**src/rtl/game_timer_pkg.sv**
```systemverilog
// game_timer_pkg: shared types, constants and BCD helper functions for the
// game countdown timer and the score block.
//   timer_state_t : countdown FSM states
//   bcd2_t        : two BCD digits, [1] = tens, [0] = units
//   MAX_BCD       : saturation value for two-digit BCD (99)
package game_timer_pkg;

    typedef enum logic [1:0] {RUNNING, FROZEN, EXPIRED} timer_state_t;

    typedef logic [1:0][3:0] bcd2_t;

    localparam bcd2_t MAX_BCD = 8'h99;

    // Non-decimal nibbles are treated as 9.
    function automatic logic [3:0] clamp_digit(input logic [3:0] d);
        return (d > 4'd9) ? 4'd9 : d;
    endfunction

    function automatic logic [7:0] bcd2_to_bin(input bcd2_t v);
        return 8'(v[1]) * 8'd10 + 8'(v[0]);
    endfunction

    // Caller guarantees b <= 99.
    function automatic bcd2_t bin_to_bcd2(input logic [7:0] b);
        return {4'(b / 8'd10), 4'(b % 8'd10)};
    endfunction

endpackage

```
**src/rtl/game_timer_bcd2_sat_addsub.sv**
```systemverilog
// bcd2_sat_addsub: combinational two-digit BCD "decrement then add" with
// saturation at 00 (decrement) and 99 (add).
//   value  : current BCD value
//   dec    : subtract one before the add (no-op at 00)
//   addend : BCD amount to add; digits above 9 are clamped to 9
//   result : min(max(value - dec, 0) + addend, 99) in BCD
//   zero   : result is 00
module bcd2_sat_addsub
    import game_timer_pkg::*;
(
    input  logic [1:0][3:0] value,
    input  logic            dec,
    input  logic [1:0][3:0] addend,
    output logic [1:0][3:0] result,
    output logic            zero
);

    logic [7:0] val_bin;
    logic [7:0] add_bin;
    logic [7:0] base_bin;
    logic [7:0] sum_bin;

    // Work in binary: both operands are at most 99, so the sum fits in 8 bits.
    always_comb begin
        val_bin  = bcd2_to_bin({clamp_digit(value[1]), clamp_digit(value[0])});
        add_bin  = bcd2_to_bin({clamp_digit(addend[1]), clamp_digit(addend[0])});
        base_bin = (dec && (val_bin != 8'd0)) ? (val_bin - 8'd1) : val_bin;
        sum_bin  = base_bin + add_bin;
        result   = (sum_bin > 8'd99) ? MAX_BCD : bin_to_bcd2(sum_bin);
        zero     = (result == '0);
    end

endmodule

```
**src/rtl/game_timer.sv**
```systemverilog
// game_timer: two-digit BCD countdown driven by startOfFrame, with bonus-time
// addition, sticky out-of-time flag, low-time warning and warning blink.
//   clk, resetN    : clock, synchronous active-low reset
//   startOfFrame   : one-clk pulse per video frame
//   player_active  : low freezes the countdown
//   add_time       : one-clk bonus request, amount on time_to_add (BCD)
//   time_digits    : current time, BCD [1]=tens [0]=units
//   out_of_time    : sticky expiry flag
//   low_time       : running with 0 < time < WARN_SECS
//   blink          : toggles every BLINK_FRAMES frames while low_time
module game_timer
    import game_timer_pkg::*;
#(
    parameter int unsigned FRAMES_PER_SEC = 30,
    parameter int unsigned INIT_TIME      = 99,
    parameter int unsigned WARN_SECS      = 10,
    parameter int unsigned BLINK_FRAMES   = 8
) (
    input  logic            clk,
    input  logic            resetN,
    input  logic            startOfFrame,
    input  logic            player_active,
    input  logic            add_time,
    input  logic [1:0][3:0] time_to_add,
    output logic [1:0][3:0] time_digits,
    output logic            out_of_time,
    output logic            low_time,
    output logic            blink
);

    localparam int unsigned DIV_W   = (FRAMES_PER_SEC > 1) ? $clog2(FRAMES_PER_SEC) : 1;
    localparam int unsigned BLINK_W = (BLINK_FRAMES > 1) ? $clog2(BLINK_FRAMES) : 1;
    localparam logic [DIV_W-1:0]   DIV_LAST   = DIV_W'(FRAMES_PER_SEC - 1);
    localparam logic [BLINK_W-1:0] BLINK_LAST = BLINK_W'(BLINK_FRAMES - 1);
    localparam bcd2_t INIT_BCD = {4'(INIT_TIME / 10), 4'(INIT_TIME % 10)};
    localparam timer_state_t INIT_STATE = (INIT_TIME == 0) ? EXPIRED : RUNNING;

    timer_state_t       state, state_next;
    logic [DIV_W-1:0]   div_cnt, div_next;
    logic [BLINK_W-1:0] blink_cnt, blink_cnt_next;
    bcd2_t              addend, sum, time_next;
    logic               sum_zero;
    logic               tick, add_en;
    logic               out_of_time_next, low_time_next, blink_next;
    logic [7:0]         time_next_bin;

    always_comb begin
        tick   = (state == RUNNING) && startOfFrame && (div_cnt == DIV_LAST);
        add_en = add_time && (state != EXPIRED);
        addend = add_en ? bcd2_t'(time_to_add) : '0;
    end

    bcd2_sat_addsub u_addsub (
        .value  (time_digits),
        .dec    (tick),
        .addend (addend),
        .result (sum),
        .zero   (sum_zero)
    );

    // State register
    always_ff @(posedge clk) begin
        if (!resetN) begin
            state <= INIT_STATE;
        end else begin
            state <= state_next;
        end
    end

    // Next-state logic; expiry needs the tick to land on 00 with no bonus,
    // which sum_zero already captures because the bonus is folded into sum.
    always_comb begin
        state_next = state;
        case (state)
            RUNNING: begin
                if (tick && sum_zero) begin
                    state_next = EXPIRED;
                end else if (!player_active) begin
                    state_next = FROZEN;
                end
            end
            FROZEN: begin
                if (player_active) begin
                    state_next = RUNNING;
                end
            end
            EXPIRED: state_next = EXPIRED;
            default: state_next = RUNNING;
        endcase
    end

    // Output / datapath next values. Flags are derived from the next state
    // and next time so they line up with the registered time_digits.
    always_comb begin
        time_next = (tick || add_en) ? sum : time_digits;

        div_next = div_cnt;
        if ((state == RUNNING) && startOfFrame) begin
            div_next = tick ? '0 : div_cnt + DIV_W'(1);
        end

        time_next_bin    = bcd2_to_bin(time_next);
        out_of_time_next = (state_next == EXPIRED);
        low_time_next    = (state_next == RUNNING) && (time_next_bin != 8'd0)
                           && (32'(time_next_bin) < WARN_SECS);

        blink_cnt_next = blink_cnt;
        blink_next     = blink;
        if (!low_time_next) begin
            blink_cnt_next = '0;
            blink_next     = 1'b0;
        end else if (startOfFrame) begin
            if (blink_cnt == BLINK_LAST) begin
                blink_cnt_next = '0;
                blink_next     = ~blink;
            end else begin
                blink_cnt_next = blink_cnt + BLINK_W'(1);
            end
        end
    end

    always_ff @(posedge clk) begin
        if (!resetN) begin
            div_cnt     <= '0;
            blink_cnt   <= '0;
            time_digits <= INIT_BCD;
            out_of_time <= (INIT_TIME == 0);
            low_time    <= 1'b0;
            blink       <= 1'b0;
        end else begin
            div_cnt     <= div_next;
            blink_cnt   <= blink_cnt_next;
            time_digits <= time_next;
            out_of_time <= out_of_time_next;
            low_time    <= low_time_next;
            blink       <= blink_next;
        end
    end

endmodule
```
**config.mk**
```make
export PLATFORM = ihp-sg13g2
export DESIGN_NAME = game_timer
export DESIGN_NICKNAME = d
export VERILOG_FILES = /design/src/rtl/game_timer_pkg.sv /design/src/rtl/game_timer_bcd2_sat_addsub.sv /design/src/rtl/game_timer.sv
export SDC_FILE = /design/constraint.sdc
export NUM_CORES = 1
export LEC_CHECK = 0
export BUFFER_PORTS_ARGS = -buffer_cell sg13g2_buf_2
export CAP_MARGIN = 20
export CORE_UTILIZATION = 33
export DETAILED_ROUTE_END_ITERATION = 6
export GPL_TIMING_DRIVEN = 0
export PLACE_DENSITY = 0.47
export SLEW_MARGIN = 20
export SYNTH_ARGS = -nofsm -noshare
export SYNTH_HDL_FRONTEND = slang
export SYNTH_HIERARCHICAL = 1
export SYNTH_SLANG_ARGS = --single-unit
export TNS_END_PERCENT = 20
```
**constraint.sdc**
```tcl
create_clock -name clk -period 6.54 [get_ports clk]
set_input_delay 1.308 -clock clk [delete_from_list [all_inputs] [get_ports clk]]
set_output_delay 1.308 -clock clk [all_outputs]
set_load 0.01 [all_outputs]
```
== Word level (Yosys, flattened, before mapping) ==
Index checks and enable logic that the tools add are counted.
Storage, ports and cells
  register bits after elaboration: 21
  latch bits: 0
  memory bits (writable): 0
  bits in read-only memories: 0
  input port bits: 13
  output and inout port bits: 11
  word-level logic and storage cells: 62
  memories kept: 0
Cells by class
  $add $sub $neg: 7
  multipliers: 3
  div/mod/pow operators: 2
  $lt $le $gt $ge: 6
  equality and inequality tests: 6
  shift-type cells: 0
  muxes and demuxes: 14
  bitwise logic cells: 1
  reductions and logical operators: 15
Operators by type and width (count)
  $mux 8: 4
  $add 8x4->8: 3
  $mul 4x3->7 const B: 3
  $gt 4x4->1 const B: 4
  $mux 4: 4
  $reduce_bool 8->1: 2
  $add 8x8->8: 1
  $div 8x4->8 const B: 1
  $gt 8x7->1 const B: 1
  $logic_not 8->1: 1
  $lt 8x4->1 const B: 1
  $mod 8x4->8 const B: 1
  $sub 8x1->8 const B: 1
  $logic_and 1x1->1: 7
  $mux 2: 3
  $pmux 2 s3: 1
  $add 5x1->5 const B: 1
  $eq 5x5->1 const B: 1
  $mux 5: 1
  $eq 2x2->1 const B: 2
  $logic_not 2->1: 2
  $reduce_and 2->1: 2
  $add 3x1->3 const B: 1
  $eq 3x3->1 const B: 1
  other kinds (5): 5

== Longest topological paths before layout ==
Gate-level depths: netlist of run 1.
  depth after elaboration: 18
  depth in mapped cells: 32
  gate-level depth less buffers: 25

== Hierarchy ==
Netlist of run 1, hierarchy kept.
By module, submodules not included
  bcd2_sat_addsub: instances 1, cells an instance 352, area an instance 3583.1 um^2, seq. area each 0.0 um^2
  game_timer: instances 1, cells an instance 121, area an instance 1945.0 um^2, seq. area each 979.8 um^2

== Worst setup path before layout of run 1 ==
Ideal clock, no wire load.
  kind: input -> register
  from: input add_time
  to: register blink
  setup time: 0.117 ns
  arrival time: 4.800 ns
  required time: 6.423 ns
  setup slack: 1.623 ns
  stages on the path: 31
  buffers on the path: 8
  path through: and2_1 buf_4 buf_1 and2_1 buf_1 a21oi_1 a22oi_1 buf_1 xnor2_1 nand2b_1 a21oi_1 nor4_2 nand2_2 a21o_2 buf_8 mux2_1 and4_1 buf_4 mux2_1 a221oi_1 buf_4 or2_1 and3_1 buf_8 nand3b_1 nand3_1 o21ai_1 and3_1 o21ai_1 a221oi_1 and2_1
RTL lines
  from (decl): line game_timer.sv:23  | input logic add_time,
  to (signal assigned): line game_timer.sv:136  | blink <= blink_next;
  to (decl): line game_timer.sv:28  | output logic blink

==> results_dict.tcl, run 1 <==
set metrics [dict create \
    status "complete, no violations" \
    io_buffer_count 23 \
    slowest_delay_ps 250 \
    cpMostUsedCell "buf_1" \
    min_path_type "flop to flop" \
    dp_hpwl_mm 9.581 \
    drcViolationCount 0 \
    cp.arrival_ps 5720 \
    synth_top_flop_cell "dfrbpq_1" \
    peakVddDrop_v 0.001404 \
    fp.dieH_um 164.4 \
    cpLargestDelayFamily "simple AND/OR/NAND/NOR gates" \
    num_vias 3300 \
    post_drt_wl_per_cell_um 22.16 \
    skew_ps 6.224 \
    cts.sinks 20 \
    areaGrowthSynthToFinish_pct 9.550 \
    antenna_found_initial 0 \
    critPathKind "primary input to flop" \
    max_slew_margin_pct 86.07 \
    synth_top_area_share_pct 17.72 \
    dp.cells 530 \
    synth_area_leaders "dfrbpq_1 (18%), nand2_1 (7.1%), o21ai_1 (6.4%)" \
    top_usage_layer "Metal2" \
    critPathLaunchType "primary input" \
    worst_slack_ps 892.0 \
    drv_fanout 0 \
    core_mm2 0.01611 \
    syn_inst 473 \
    setup_viol 0 \
    cts-htree-levels 2 \
    avgViaCountPerCell 6.168 \
    grt_usage_pct 6.049 \
    clock_path_buffers 2 \
    drt-total-wl_mm 11.86 \
    pwr_density_cell_mw_per_mm2 163.1 \
    path_clk_slew_ps 40 \
    seq_area_frac_synth_pct 17.72 \
    drt-initial-drc-count 162 \
    hold_viol 0 \
    die_area_mm2 0.02704 \
    netlist_area_mm2 0.005528 \
    grt_pass1_wl_mm 19.58 \
    gr-usage-metal4_pct 0 \
    cts_tree "built" \
    grt_pass1_vias 3274 \
    worstMarginPinSlew_ps 349.2 \
    grt_max_degree 9 \
    grtUsagemetal2_pct 15.21 \
    cts_resized 0 \
    antenna_left 0 \
    drt_pre_antenna_iters 4 \
    overflow 0 \
    synth_area_leader_cell "dfrbpq_1" \
    finalMaxSlewViolations 0 \
    io_pins 24 \
    hold_buffers 0 \
    cap_viol_max_count 0 \
    metal4_length_um 213 \
    rsz0062_at_grt "no" \
    instances_no_fill 535 \
    clk_latency_ps 190 \
    post-route-period-util_pct 86.36 \
    cp.required_ps 6610 \
    ctsRootBufferMaster "buf_4" \
    diodes 0 \
    initial_core_util_pct 34.32 \
    wl_metal2_mm 6.370 \
    pre_cts_ws_ps 695.3 \
    synth_cell_types 39 \
    ys_ff_latch 20 \
    total_leakage_power_nw 641.2 \
    path_max_fanout 8 \
    yosys_warnings 4 \
    drive_gt1_share_pct 11.40 \
    crit_slowest_cell "nor4_2" \
    cts_setup_buffers 0 \
    max_freq_mhz 177.1 \
    cp-end-kind "flop" \
    num_rows 33 \
    metal3_usage_pct 9.573 \
    tns_ps 0 \
    syn_area_per_cell_um2 11.69 \
    wl_metal3_mm 5.271 \
    die_w_um 164.4 \
    tap_cells 0 \
    nets 550 \
    gp_congestion 0.4355 \
    cp_num_buf_inv 11 \
    period_minus_slack_ps 5648 \
    cts_buffers 5 \
]
-- cells by family (layout without fill, tap and decap cells) --
family | Yosys count | count (layout) | synth area share (%)
AND/OR/NAND/NOR | 257 | 257 | 42.57
AO/OA/AOI/OAI | 112 | 112 | 20.93
buffers and inverters | 46 | 89 | 7.976
XOR/XNOR | 28 | 28 | 7.352
flip-flops | 20 | 20 | 17.72
multiplexers | 9 | 9 | 3.315
other | 1 | 20 | 0.1313
-- layer usage --
| layer | up-vias | share of wire [%] |
|---|---|---|
| Metal5 | - | 0 |
| Metal4 | 0 | 1.8 |
| Metal1 | 1775 | - |
| Metal2 | 1487 | 54 |
| Metal3 | 38 | 44 |
-- sequential cells by signal, summed over array words and instances, names as in the netlist --
signal and count:
state 2, blink 1, blink_cnt 3, div_cnt 5, low_time 1, time_digits 8
-- cell usage after synthesis (7+ instances only) --
cell,number
a21oi_1,35
buf_2,9
a221oi_1,12
nand4_1,7
and4_1,7
a22oi_1,11
inv_1,13
a21o_1,14
nand2_1,54
nor2_1,44
nor2b_1,13
xnor2_1,19
nand3b_1,9
xor2_1,9
nand3_1,25
o21ai_1,39
buf_1,11
and2_1,31
nor3_1,16
buf_4,9
mux2_1,8
nand2b_1,15
dfrbpq_1,20
-- stage by stage --
step | hold slack (ps) | util [%] | cell area (µm²) | power [mW]
5_1_grt | 364.0 | 37.60 | 6056 | 1.080
4_1_cts | 341.8 | 37.60 | 6056 | 0.9925
2_1_floorplan | 299.0 | - | 5666 | 0.7888
3_5_place_dp | 323.1 | 37.15 | 5984 | 0.9311
3_3_place_gp | 323.5 | 36.48 | 5875 | 0.9219
6_report | 337.4 | 37.60 | 6056 | 0.9880
-- worst min-delay path: cells and delay by family (launching register included) --
family,cells,cell delay (ps)
compound gates,2,100
flops,1,200
-- power by group --
| group | switching, mW | total [mW] | internal (mW) |
|---|---|---|---|
| Clock | 0.0277 | 0.0564 | 0.0281 |
| Sequential | 0.00954 | 0.188 | 0.178 |
| Combinational | 0.409 | 0.744 | 0.335 |
| Total | 0.446 | 0.988 | 0.542 |
-- layout make-up --
class / count / area [µm²]
Fill cell: 1108 / 10050
Multi-Input combinational cell: 406 / 4101
Sequential cell: 20 / 979.8
Buffer: 32 / 362.9
Timing Repair Buffer: 38 / 317.5
Tie cell: 20 / 145.2
Inverter: 14 / 78.02
Clock buffer: 5 / 72.58
-- final timing paths --
check / startpoint / to / slack, ps / depth (start not counted)
setup / recovery: add_time / blink / 890 / 34
hold / removal: div_cnt[3] / div_cnt[3] / 340 / 2
setup reg to reg: state[1] / blink / 1740 / 34
hold reg to reg: div_cnt[3] / div_cnt[3] / 340 / 2
-- cell usage in the layout (no fill, tap or decap), types with 4 or more instances in the layout --
master,n
dfrbpq_1,20
nand4_1,7
and2_1,31
xnor2_1,19
a21o_1,14
a22oi_1,11
nor2b_1,13
inv_1,13
mux2_1,8
or2_1,6
nor3_1,16
tiehi,20
a221oi_1,12
buf_1,26
a21oi_1,35
or4_1,5
nand3_1,25
or3_1,5
nor4_1,6
buf_4,14
o21ai_1,39
xor2_1,9
nand3b_1,9
nor2_1,44
and3_1,4
nand2b_1,15
nand2_1,54
buf_2,32
nor2_2,4
and4_1,7
No activity file was read; power rests on OpenSTA's default activity.
==> inputs of run 2 (changes only) <==
--- a/config.mk
+++ b/config.mk
@@ -10,7 +10,7 @@
 export CORE_UTILIZATION = 33
 export DETAILED_ROUTE_END_ITERATION = 6
 export GPL_TIMING_DRIVEN = 0
-export PLACE_DENSITY = 0.47
+export PLACE_DENSITY = 0.44
 export SLEW_MARGIN = 20
 export SYNTH_ARGS = -nofsm -noshare
 export SYNTH_HDL_FRONTEND = slang
==> results_dict.tcl, run 2 (synthesized netlist as in run 1, its figures left out) <==
set metrics [dict create \
    grt_max_degree 9 \
    critPathLaunchType "primary input" \
    fin_util_pct 37.60 \
    grt_pass1_wl_mm 20.21 \
    drt-initial-drc-count 183 \
    grt_usage_pct 6.253 \
    tns_ps 0 \
    num_vias 3297 \
    areaGrowthSynthToFinish_pct 9.550 \
    max_slew_margin_pct 86.42 \
    hold_viol 0 \
    die_area_mm2 0.02704 \
    gp_congestion 0.4360 \
    period_minus_slack_ps 5620 \
    tap_cells 0 \
    worstMarginPinSlew_ps 340.6 \
    intPower_mw 0.5416 \
    slowest_delay_ps 290 \
    switching_share_pct 45.59 \
    critPathKind "primary input to flop" \
    finalMaxSlewViolations 0 \
    initial_core_util_pct 34.32 \
    avgViaCountPerCell 6.163 \
    cp.arrival_ps 5690 \
    diodes 0 \
    antenna_left 0 \
    dp_hpwl_mm 9.885 \
    io_pins 24 \
    p_sw_mw 0.4543 \
    drt_pre_antenna_iters 4 \
    path_clk_slew_ps 40 \
    cts_setup_buffers 0 \
    fp.dieH_um 164.4 \
    cts.sinks 20 \
    drv_fanout 0 \
    rsz0062_at_grt "no" \
    grt_pass1_vias 3394 \
    min_path_type "flop to flop" \
    io_buffer_count 23 \
    crit_slowest_cell "nor4_2" \
    hold_depth 2 \
    cts-htree-levels 2 \
    path_max_fanout 8 \
    post-route-period-util_pct 85.93 \
    status "complete, no violations" \
    core_mm2 0.01611 \
    pre_cts_ws_ps 652.0 \
    total_leakage_power_nw 638.0 \
    layout_commonest_cell "nand2_1" \
    cp-end-kind "flop" \
    cts_buffers 5 \
    drive_gt1_share_pct 11.40 \
    seqPwrFrac_pct 18.9 \
    peakVddDrop_v 0.005461 \
    cp.required_ps 6610 \
    combPwrFrac_pct 75.4 \
    antenna_found_initial 0 \
    setup_viol 0 \
    overflow 0 \
    clock_path_buffers 2 \
    reg2reg_depth 34 \
    power_frac_clock_pct 5.7 \
    largest_register_ffs 8 \
    skew_ps 2.032 \
    post_drt_wl_per_cell_um 22.50 \
    cts_tree "built" \
    pwr_density_cell_mw_per_mm2 164.5 \
    final_cell_mix "nand2_1 (54), nor2_1 (44), o21ai_1 (39)" \
    clk_latency_ps 180 \
    die_w_um 164.4 \
    worst_slack_ps 920.3 \
    ctsRootBufferMaster "buf_4" \
    num_rows 33 \
    cts_resized 0 \
    cpMostUsedCell "buf_1" \
    max_freq_mhz 177.9 \
    reg_top3 "time_digits: 8 flops, div_cnt: 5 flops, blink_cnt: 3 flops" \
    drt-total-wl_mm 12.04 \
    cap_viol_max_count 0 \
    drcViolationCount 0 \
    nets 550 \
    regMostFlops "time_digits" \
    hold_buffers 0 \
]
-- run 2: layout make-up --
type | count | area (µm²)
buffer | 32 | 362.9
clock buffer | 5 | 72.58
fill | 1131 | 10050
inverter | 14 | 78.02
multi-input combinational | 406 | 4101
sequential | 20 | 979.8
tie | 20 | 145.2
timing repair buffer | 38 | 317.5
-- run 2: metal layers --
metal | vias to the layer above | GRT usage [%] | wire length, µm
Metal5 | - | 0 | 0
Metal4 | 0 | 0 | 150
Metal3 | 30 | 9.979 | 5449
Metal2 | 1492 | 15.62 | 6436
Metal1 | 1775 | - | -
-- run 2: power groups by stage --
stage,registers [mW],clock network (mW),logic (mW)
finish,0.188,0.0566,0.752
global route,0.190,0.0645,0.844
CTS,0.188,0.0588,0.751
detailed placement,0.190,0,0.748
global placement,0.191,0,0.738
floorplan,0.189,0,0.600
-- run 2: worst paths after layout --
check	from	endpoint	slack [ps]
setup / recovery	add_time	blink	920
hold / removal	div_cnt[3]	div_cnt[3]	330
setup reg to reg	state[0]	blink	1770
hold reg to reg	div_cnt[3]	div_cnt[3]	330
-- run 2: worst max-delay path: cells and delay by family --
kind	cells	cell delay, ps
AND/OR/NAND/NOR	12	1500
AO/OA/AOI/OAI	8	1020
multiplexers	2	300
XOR/XNOR	1	170
buffers and inverters	11	1380
-- run 2: through the flow --
stage	power (mW)	hold WS [ps]	instance area, µm²	cells
after floorplan	0.7888	299.0	5666	492
after global placement	0.9287	322.0	5875	515
after detailed placement	0.9381	324.7	5984	530
after CTS	0.9981	338.9	6056	535
after global routing	1.098	355.0	6056	535
final	0.9965	333.3	6056	535
